File: src/rtl/sec_timer_multi.sv
// Multi-channel seconds timer: CHANNELS independent down-counters of whole seconds derived from
// one CLK_HZ clock, each with one-shot/periodic mode, restart, abort and a one-cycle done pulse.
module sec_timer_multi #(
  parameter int unsigned CLK_HZ   = 10000,
  parameter int unsigned SEC_W    = 7,
  parameter int unsigned CHANNELS = 2
) (
  input  logic                      clk,
  input  logic                      reset,
  input  logic [CHANNELS-1:0]       startCounting,
  input  logic [CHANNELS-1:0]       abort,
  input  logic [CHANNELS-1:0]       periodic,
  input  logic [CHANNELS*SEC_W-1:0] secondsToCount,
  output logic [CHANNELS-1:0]       busy,
  output logic [CHANNELS-1:0]       timeFinished,
  output logic [CHANNELS*SEC_W-1:0] secondsLeft
);

  localparam int unsigned CycW = (CLK_HZ > 1) ? $clog2(CLK_HZ) : 1;
  localparam logic [CycW-1:0] CycMax = CycW'(CLK_HZ - 1);
  localparam logic [SEC_W-1:0] SecOne = SEC_W'(1);

  localparam logic [0:0] StIdle = 1'b0;
  localparam logic [0:0] StRun  = 1'b1;

  for (genvar i = 0; i < CHANNELS; i++) begin : gChan
    logic [CycW-1:0]  cycCnt;
    logic [SEC_W-1:0] secCnt;
    logic [SEC_W-1:0] loadVal;
    logic [SEC_W-1:0] loadIn;
    logic             modePer;
    logic [0:0]       state;
    logic             pulse;

    assign loadIn = secondsToCount[i*SEC_W +: SEC_W];

    always_ff @(posedge clk or posedge reset) begin
      if (reset) begin
        state   <= StIdle;
        cycCnt  <= '0;
        secCnt  <= '0;
        loadVal <= '0;
        modePer <= 1'b0;
        pulse   <= 1'b0;
      end else begin
        pulse <= 1'b0;
        if (abort[i]) begin
          state   <= StIdle;
          cycCnt  <= '0;
          secCnt  <= '0;
          loadVal <= '0;
          modePer <= 1'b0;
        end else if (startCounting[i]) begin
          // Periodic with a zero load would pulse every cycle; it degrades to one-shot.
          loadVal <= loadIn;
          modePer <= periodic[i] && (loadIn != '0);
          cycCnt  <= '0;
          secCnt  <= loadIn;
          state   <= StRun;
        end else if (state == StRun) begin
          if (secCnt == '0) begin
            pulse  <= 1'b1;
            state  <= StIdle;
            cycCnt <= '0;
          end else if (cycCnt < CycMax) begin
            cycCnt <= cycCnt + 1'b1;
          end else begin
            cycCnt <= '0;
            if (secCnt == SecOne) begin
              pulse <= 1'b1;
              if (modePer) begin
                secCnt <= loadVal;
              end else begin
                secCnt <= '0;
                state  <= StIdle;
              end
            end else begin
              secCnt <= secCnt - 1'b1;
            end
          end
        end
      end
    end

    assign busy[i]                        = (state == StRun);
    assign timeFinished[i]                = pulse;
    assign secondsLeft[i*SEC_W +: SEC_W]  = secCnt;
  end

endmodule

File: config.mk
export PLATFORM = asap7
export DESIGN_NAME = sec_timer_multi
export DESIGN_NICKNAME = d
export VERILOG_FILES = /design/src/rtl/sec_timer_multi.sv
export SDC_FILE = /design/constraint.sdc
export NUM_CORES = 1
export LEC_CHECK = 0
export BUFFER_PORTS_ARGS = -buffer_cell BUFx2_ASAP7_75t_R
export CAP_MARGIN = 40
export CELL_PAD_IN_SITES_DETAIL_PLACEMENT = 1
export CELL_PAD_IN_SITES_GLOBAL_PLACEMENT = 2
export CORE_UTILIZATION = 40
export CORNER = WC
export CTS_CLUSTER_SIZE = 12
export DETAILED_ROUTE_END_ITERATION = 12
export PLACE_DENSITY = 0.85
export SYNTH_ARGS = -nofsm -noshare
export SYNTH_HDL_FRONTEND = slang
export SYNTH_SLANG_ARGS = --single-unit
File: constraint.sdc
# times in ps, capacitances in fF
create_clock -name clk -period 600 [get_ports clk]
set_clock_uncertainty 10 [all_clocks]
set_input_delay 60 -clock clk [delete_from_list [all_inputs] [get_ports clk]]
set_output_delay 60 -clock clk [all_outputs]
set_load 5 [all_outputs]
# Word-level counts from Yosys, hierarchy flattened
# Cells that the tools add are included.
# word_totals
reg_bits,62
# classes
addsub,4
muxes,58
reduce_logical,12
eq_ne,6
order_cmp,2
# ops
operator,count
two-way mux 14 bit,10
two-way mux 7 bit,18
two-way mux 1 bit,30
adder 14 x 1 -> 14 bit (second input constant),2
less-than comparator 14 bit (second input constant),2
equality test 7 x 1 -> 1 bit (second input constant),2
logical NOT 7 bit,2
nonzero test 7 bit,2
subtractor 7 x 1 -> 7 bit (second input constant),2
inequality test 3 bit (second input constant),4
AND reduction 3 bit,2
nonzero test 3 bit,2
nonzero test 2 bit,2
logical AND 1 bit,2

# Depth between registers and ports, before layout
# Gate-level depths: netlist of the first run.
# logic_depth
ltp_word,7
depth_mapped,8
ltp_nobuf,5

# Least setup slack after synthesis of the first run
# OpenSTA, ideal clock, no wires.
# synth_path
path_kind,register -> register
startpoint,register gChan[1].cycCnt[2]
endpoint,register gChan[1].secCnt[6]
t_arrival_ps,410.5
path_stages_with_launch,7
period_less_slack_ps,453.4
setup_slack_ps,146.6
required_time_ps,557.0
path_cell_list,DFFASRHQNx1 OR4x1 AO21x2 AOI221x1 OR2x2 AO32x1 BUFx3
# synth_via
elab_chain_len,3
# synth_lines
item,line_no,text
start: declaration,27,logic [CycW-1:0] cycCnt;
start signal: assignment,66,cycCnt <= cycCnt + 1'b1;
less-than comparator 14 bit,65,end else if (cycCnt < CycMax) begin
inequality test 3 bit (no source line),--,
AND reduction 3 bit (no source line),--,
end signal: assignment,58,secCnt <= loadIn;
end signal: assignment,72,secCnt <= loadVal;
end signal: assignment,78,secCnt <= secCnt - 1'b1;
end: declaration,28,logic [SEC_W-1:0] secCnt;
# Every way passes these cells.
# A chain may end at the register's enable or synchronous reset.

# Final worst setup path of the first run
# layout_path
startpoint,register gChan[1].cycCnt[2]
endpoint,register gChan[1].secCnt[1]
# The elaborated chain is that of the path after synthesis.

==> summary.md, run 1 <==
| Metric | Value |
|---|---|
| Lkg Pwr | about 570 nW |
| Antenna viol nets, final | 0 |
| WP data required | 645 ps |
| Asr flop ratio synth | between 90% and 100% |
| Vias in the first global route | ~3.5k |
| Simple-gate share of the synthesized area | 22.1% |
| CTS HTree Levels | 3 |
| Largest net degree at the start of global routing | approximately 50 |
| Drt total wl | approximately 1100 um |
| DRT Pass-1 Iters | 3 |
| Die height | around 13 um |
| Worst setup EP type | register |
| Mean number of vias per cell | approximately 6.8 |
| Syn Area/Cell | ~0.14 um2 |
| Yosys top cell area share | between 40% and 50% |
| Fraction of layout cells with a size suffix above 1 | 34.1% |
| Number of vias in the routed layout | ~3.7k |
| Clk root buf | BUFx4 |
| Synth warnings | 1 |
| GRT M4 Usage | approximately 2.2% |
| GR Util M3 | about 15% |
| Register area | 23.5 um2 |
| Core region area | about 130 um2 |
| Die width | about 13 um |
| Worst-path fanout max | 9 |
| Wire length of the first global-routing pass | approximately 1700 um |
| CP arrival | approximately 520 ps |
| PwrDens | 3080 mW/mm2 |
| Post-layout util | ~48% |
| Final count of hold timing violations | 0 |
| Final cycle utilization of the critical path | 79.5% |
| Slew headroom | around a fifth |
| Worst reg2reg setup slack | around 120 ps |
| # IOs | 40 |
| CTS tree | built |
| Total CTS buffers | 9 |
| Slew Viols, Final | 0 |
| Post-synthesis adder-cell area fraction | 0% |
| Routed len/inst | approximately 2.0 um |
| Worst-Margin Slew | 253 ps |
| Initial DRC Count | 57 |
| Cell Count, Final, Fillers Out | between 500 and 600 |
| Buffer count from post-CTS setup fixing | 0 |
| Status | finished clean |
| Post-Syn Area | approximately 52 um2 |
| Yosys cell types | 34 |
| Hpwl dp | roughly 760 um |
| Footprint of the multi-input gates | 24.3 um2 |
| Synth Register Bits | a little over 60 |
| GR peak layer | M2 |
| Clk buf depth | 2 |
| Ys flop type | DFFASRHQNx1 |
| Sequential area share after synthesis | between 40% and 50% |
| Worst hold path class | in -> async |
| Maxcap violations | 0 |
| Post-synthesis compound-gate area fraction | 19.4% |
| Area delta synth->final | 14.9% |
| Remaining DRCs | 0 |
| Post-Place Cells | ~520 |
| Worst setup SP type | register |
| WS Path Type | reg -> reg |
| Crit path time final | about 480 ps |
| Largest family of logic cells by synthesized area | simple AND/OR/NAND/NOR gates |
| FILL cells | between 800 and 900 |
| M2 Track Usage GR | between 10% and 20% |
| Clock Sinks | between 60 and 70 |
| Row Count | between 40 and 50 |
| Die footprint | roughly 180 um2 |
| Fmax | around 2.1 GHz |
| Setup TNS | 0 ps |
| Unrepaired setup endpoints after global routing | no |
| All-layer global routing usage | around 7.4% |
| Worst-path clk slew | 30 ps |
| GR Overflow Total | 0 |
| Inserted Diodes | 0 |
| Starting Density | between 40% and 50% |
| Cell count after synthesis | roughly 370 |
| Final nets | about 480 |
| XOR/XNOR share of the synthesized area | 5.23% |
| Worst VDD drop | about 1.0 mV |
| RePlAce Congestion | between 0.5 and 0.6 |
| IO buf count | 39 |
| Area leader, netlist | DFFASRHQNx1 |
| Clk Latency, worst-skew pair | between 90 and 100 ps |
| Area contributors post-synth | DFFASRHQNx1 (45%), AO21x1 (4.2%), BUFx2 (4.2%), AND3x1 (3.9%), OA211x2 (3.8%) |
| # setup viols final | 0 |
## cells in the mapped netlist, types with 2 or more instances
cell type and instances:
AO21x1 25, BUFx2 30, OR3x1 11, AO33x2 3, OA211x2 17, XNOR2x2 7, OA21x2 17, NOR2x1 8
AND4x1 6, XOR2x2 10, AND3x1 23, INVx1 37, BUFx3 4, OR2x2 14, AOI21x1 2, AND5x1 3
AOI22x1 5, AO32x1 6, AND2x2 17, OAI21x1 12, NAND2x1 22, OR4x1 13, OR5x1 2, DFFASRHQNx1 62
OR4x2 2
## final cells by class
| type | instances | share of cell area, % |
|---|---|---|
| multi-input combinational | 232 | 40.7 |
| sequential | 62 | 39.3 |
| timing repair buffer | 48 | 5.85 |
| tie | 62 | 4.53 |
| tap | 82 | 4.00 |
| inverter | 38 | 2.85 |
| clock buffer | 15 | 2.83 |
## final timing paths
path,startpoint,end,cells after the start
min reg2reg,gChan[1].loadVal[1]$_DFFE_PP0P_,gChan[1].loadVal[1]$_DFFE_PP0P_,1
max reg2reg,gChan[1].cycCnt[2]$_DFFE_PP0P_,gChan[1].secCnt[1]$_DFFE_PP0P_,5
min in group clk,secondsToCount[12],gChan[1].loadVal[5]$_DFFE_PP0P_,2
max in group asynchronous,reset,gChan[1].cycCnt[0]$_DFFE_PP0P_,3
max,gChan[1].cycCnt[2]$_DFFE_PP0P_,gChan[1].secCnt[1]$_DFFE_PP0P_,5
min,reset,gChan[0].cycCnt[2]$_DFFE_PP0P_,2
## repair_timing
action,in CTS,in global routing
hold endpoints to repair,5,2
setup endpoints to repair,0,0
hold buffers,5,2
resized for setup,0,0
## per-stage QoR
step / hold slack (ps) / area (um2) / setup slack, ps / total power [W]
after floorplan: 64.0 / 54.8 / 147 / 0.000107
after global placement: 74.4 / 57.6 / 136 / 0.000113
after detailed placement: 74.0 / 57.6 / 121 / 0.000114
after CTS: 0.971 / 59.7 / 122 / 0.000185
after global routing: 0.682 / 59.9 / 106 / 0.000192
final: 4.81 / 59.9 / 123 / 0.000184
## worst max-delay path: stages, from the launching register on
cell and delay [ps]:
DFFASRHQNx1 122, OR4x1 69, AO21x2 44, AOI221x1 90, NOR2x2 72, AOI22x1 32
## routing by layer
metal	wire [um]	vias to the layer above
M1	-	1373
M4	69	29
M6	0	0
M2	424	2098
M5	32	0
M7	0	-
M3	526	162
## sequential cells by signal, indices dropped and copies added, names as in the netlist
signal,cells
gChan.loadVal,14
gChan.secCnt,14
gChan.state,2
gChan.modePer,2
gChan.cycCnt,28
gChan.pulse,2
## power breakdown
part	leakage [nW]	internal (W)	switching, W	total [W]
Clock	28.5	0.0000389	0.0000326	0.0000716
Sequential	122	0.0000645	0.00000496	0.0000696
Combinational	417	0.0000190	0.0000236	0.0000430
Total	568	0.000122	0.0000612	0.000184
## cell usage in the layout (no fill, tap or decap), types with 5 or more instances in the layout
cell type     n
AND2x2       17
AND3x1       23
AND4x1        6
AO21x1       25
AO32x1        6
AOI22x1       5
BUFx2        51
BUFx4         9
DFFASRHQNx1  62
INVx1        36
NAND2x1      22
NOR2x1        8
OA211x2      17
OA21x2       17
OAI21x1      12
OR2x2        14
OR3x1        11
OR4x1        13
TIEHIx1      62
XNOR2x2       7
XOR2x2       10
## cells by family (layout without fill, tap and decap cells)
| logic type | count (synthesis) | count (layout) |
|---|---|---|
| AND/OR/NAND/NOR | 124 | 124 |
| AO/OA/AOI/OAI | 91 | 91 |
| buffers and inverters | 72 | 101 |
| flip-flops | 62 | 62 |
| XOR/XNOR | 17 | 17 |
| other | 1 | 62 |
No activity file was read; power rests on OpenSTA's default activity.
==> run 2: changes to the inputs <==
clock period = 440 ps   (was 600 ps; I/O delays follow)
==> summary.md, run 2 (synthesis results as in run 1) <==
| Metric | Value |
|---|---|
| Core region area | 126 um2 (unchanged) |
| Most frequent cells in the layout | BUFx2 (84), DFFASRHQNx1 (62), TIEHIx1 (62) |
| WS Path Type | reg -> reg |
| FILL cells | 899 (+9.0%) |
| Worst-Margin Slew | 132 ps (-121 ps) |
| Register area | 23.5 um2 (unchanged) |
| WP data required | 491 ps (-154 ps) |
| CTS HTree Levels | 3 (unchanged) |
| IO buf count | 39 (unchanged) |
| Post-Place Cells | 550 (+6.4%) |
| Final cycle utilization of the critical path | 97.3% (+18 points) |
| Starting Density | 41.5% (unchanged) |
| Slew headroom | 58.8% (+38 points) |
| Final count of hold timing violations | 0 (unchanged) |
| Number of vias in the routed layout | 3802 (+3.8%) |
| Area delta synth->final | 21.3% |
| Hold path start | abort[0] |
| GR Overflow Total | 0 (unchanged) |
| Vias in the first global route | 3738 (+6.3%) |
| Inserted Diodes | 0 (unchanged) |
| CP arrival | 479 ps (-43 ps) |
| Worst setup path start | gChan[1].cycCnt[4]$_DFFE_PP0P_ |
| Biggest register | gChan.cycCnt |
| Initial DRC Count | 120 (+110%) |
| Reg power frac | 34.3% (-3.5 points) |
| Wire length of the first global-routing pass | 1770 um (+3.3%) |
| Clk Latency, worst-skew pair | 91 ps (about the same) |
| Worst hold path class | in -> reg |
| Net Sw Power | 0.0000867 W (+42%) |
| All-layer global routing usage | 7.69% (+0.26 points) |
| # setup viols final | 0 (unchanged) |
| Total CTS buffers | 9 (unchanged) |
| Worst VDD drop | 1.56 mV (+50%) |
| Cell-by-cell trace of the critical path | OR4x1 -> AO211x2 -> OR5x2 -> BUFx2 -> NOR2x1 -> OA21x2 |
| Die width | 13.4 um (unchanged) |
| Fmax | 2.34 GHz (+11%) |
| Worst setup SP type | register |
| Antenna viol nets, final | 0 (unchanged) |
| R2R cell count | 6 (+1) |
| Remaining DRCs | 0 (unchanged) |
| RePlAce Congestion | 0.505 (-2.0%) |
| Hold path depth | 3 |
| Number of cells on the critical path | 6 (+1) |
| Commonest non-fill, non-tap cell in the layout | BUFx2 |
| Worst reg2reg setup slack | 12 ps (-111 ps) |
| Worst-path fanout max | 6 (-3) |
| Hpwl dp | 820 um (+7.9%) |
| Row Count | 41 (unchanged) |
| Crit path time final | 428 ps (-48.7 ps) |
| Worst path max stage delay | 99 ps (-23 ps) |
| Top Family by Delay on Critical Path | simple AND/OR/NAND/NOR gates |
| CTS tree | built |
| Max reg flops | 28 (unchanged) |
| Footprint of the multi-input gates | 24.3 um2 (unchanged) |
| Clock Sinks | 62 (unchanged) |
| Die height | 13.4 um (unchanged) |
| Clk buf depth | 2 (unchanged) |
| Sw Ratio | 32.2% (-1.0 points) |
| Fraction of layout cells with a size suffix above 1 | 39.6% (+5.4 points) |
| Slew Viols, Final | 0 (unchanged) |
| Die footprint | 180 um2 (unchanged) |
| Worst setup EP type | register |
| Crit path max-delay cell type | DFFASRHQNx1 |
| Clk root buf | BUFx4 |
| CP bufs+invs | 1 (+1) |
| Post-layout util | 50.3% (+2.7 points) |
| PwrDens | 4260 mW/mm2 (+38%) |
| Clock share of power | 41.5% (+2.6 points) |
| Routed len/inst | 1.87 um (-4.3%) |
| DRT Pass-1 Iters | 3 (unchanged) |
| Comb pwr share | 24.2% (+0.8 points) |
| Maxcap violations | 0 (unchanged) |
| Int Pwr | 0.000182 W (+49%) |
| Largest net degree at the start of global routing | 45 (-12%) |
| Drt total wl | 1080 um (+2.9%) |
| Worst-path clk slew | 33 ps (+2 ps) |
| # IOs | 40 (unchanged) |
| Lkg Pwr | 633 nW (+12%) |
| Mean number of vias per cell | 6.56 (-3.5%) |
| Worst reg2reg path startpoint | gChan[1].cycCnt[4]$_DFFE_PP0P_ |
| Final nets | 515 (+8.4%) |
| Status | finished clean |
| Top Registers | gChan.cycCnt x28, gChan.loadVal x14, gChan.secCnt x14 |
| Hold WS | 6.54 ps (+1.73 ps) |
| Cell Count, Final, Fillers Out | 580 (+7.6%) |
==> run 2: changes by cell type in the layout (fill, tap and decap cells not counted) <==
cell and change:
BUFx3 +4, INVx3 +1, BUFx5 +1, BUFx10 +2, BUFx2 +33
==> run 2: worst min-delay path: stages <==
cell    delay [ps]
BUFx2           19
BUFx2           38
NOR2x1          28
==> run 2: cell type report <==
type	count	area share [%]
Clock buffer	15	3.09
Clock inverter	1	0.115
Inverter	38	2.70
Multi-Input combinational cell	232	38.5
Sequential cell	62	37.2
Tap cell	82	3.78
Tie cell	62	4.29
Timing Repair Buffer	88	10.3
==> run 2: worst paths after layout <==
check                                                        to
max in group asynchronous        gChan[0].secCnt[6]$_DFFE_PP0P_
worst min-delay path            gChan[0].loadVal[6]$_DFFE_PP0P_
worst max-delay path            gChan[1].cycCnt[13]$_DFFE_PP0P_
min in group asynchronous        gChan[1].cycCnt[8]$_DFFE_PP0P_
worst max register to register  gChan[1].cycCnt[13]$_DFFE_PP0P_
worst min register to register  gChan[1].loadVal[0]$_DFFE_PP0P_
==> run 2: through the flow <==
stage          power [W]  TNS (ps)  instance area [um2]  setup slack [ps]
3_5_place_dp    0.000158         0                 60.1              12.6
2_1_floorplan   0.000146     -17.4                 54.8             -13.1
6_report        0.000269         0                 63.2              11.9
3_3_place_gp    0.000158         0                 60.1              24.5
5_1_grt         0.000280     -5.96                 63.2             -1.88
4_1_cts         0.000271         0                 63.0              6.92
==> run 2: power by group through the flow <==
| stage | sequential, W | clock [W] | combinational (W) |
|---|---|---|---|
| finish | 0.0000923 | 0.000112 | 0.0000652 |
| global route | 0.0000927 | 0.000119 | 0.0000688 |
| CTS | 0.0000924 | 0.000114 | 0.0000653 |
| detailed placement | 0.0000946 | 0 | 0.0000637 |
| global placement | 0.0000944 | 0 | 0.0000632 |
| floorplan | 0.0000951 | 0 | 0.0000510 |
==> run 2: repair_timing <==
action,in CTS,in global routing
resized for setup,0,3
hold buffers,12,0
endpoints found under the setup margin,0,6
hold endpoints to repair,33,0
setup buffers,0,2
==> run 2: per-layer routing <==
layer	global-route usage, %	wire, um
M7	0	0
M6	0	0
M5	2.86	32
M4	2.12	76
M3	15.6	551
M2	17.2	422
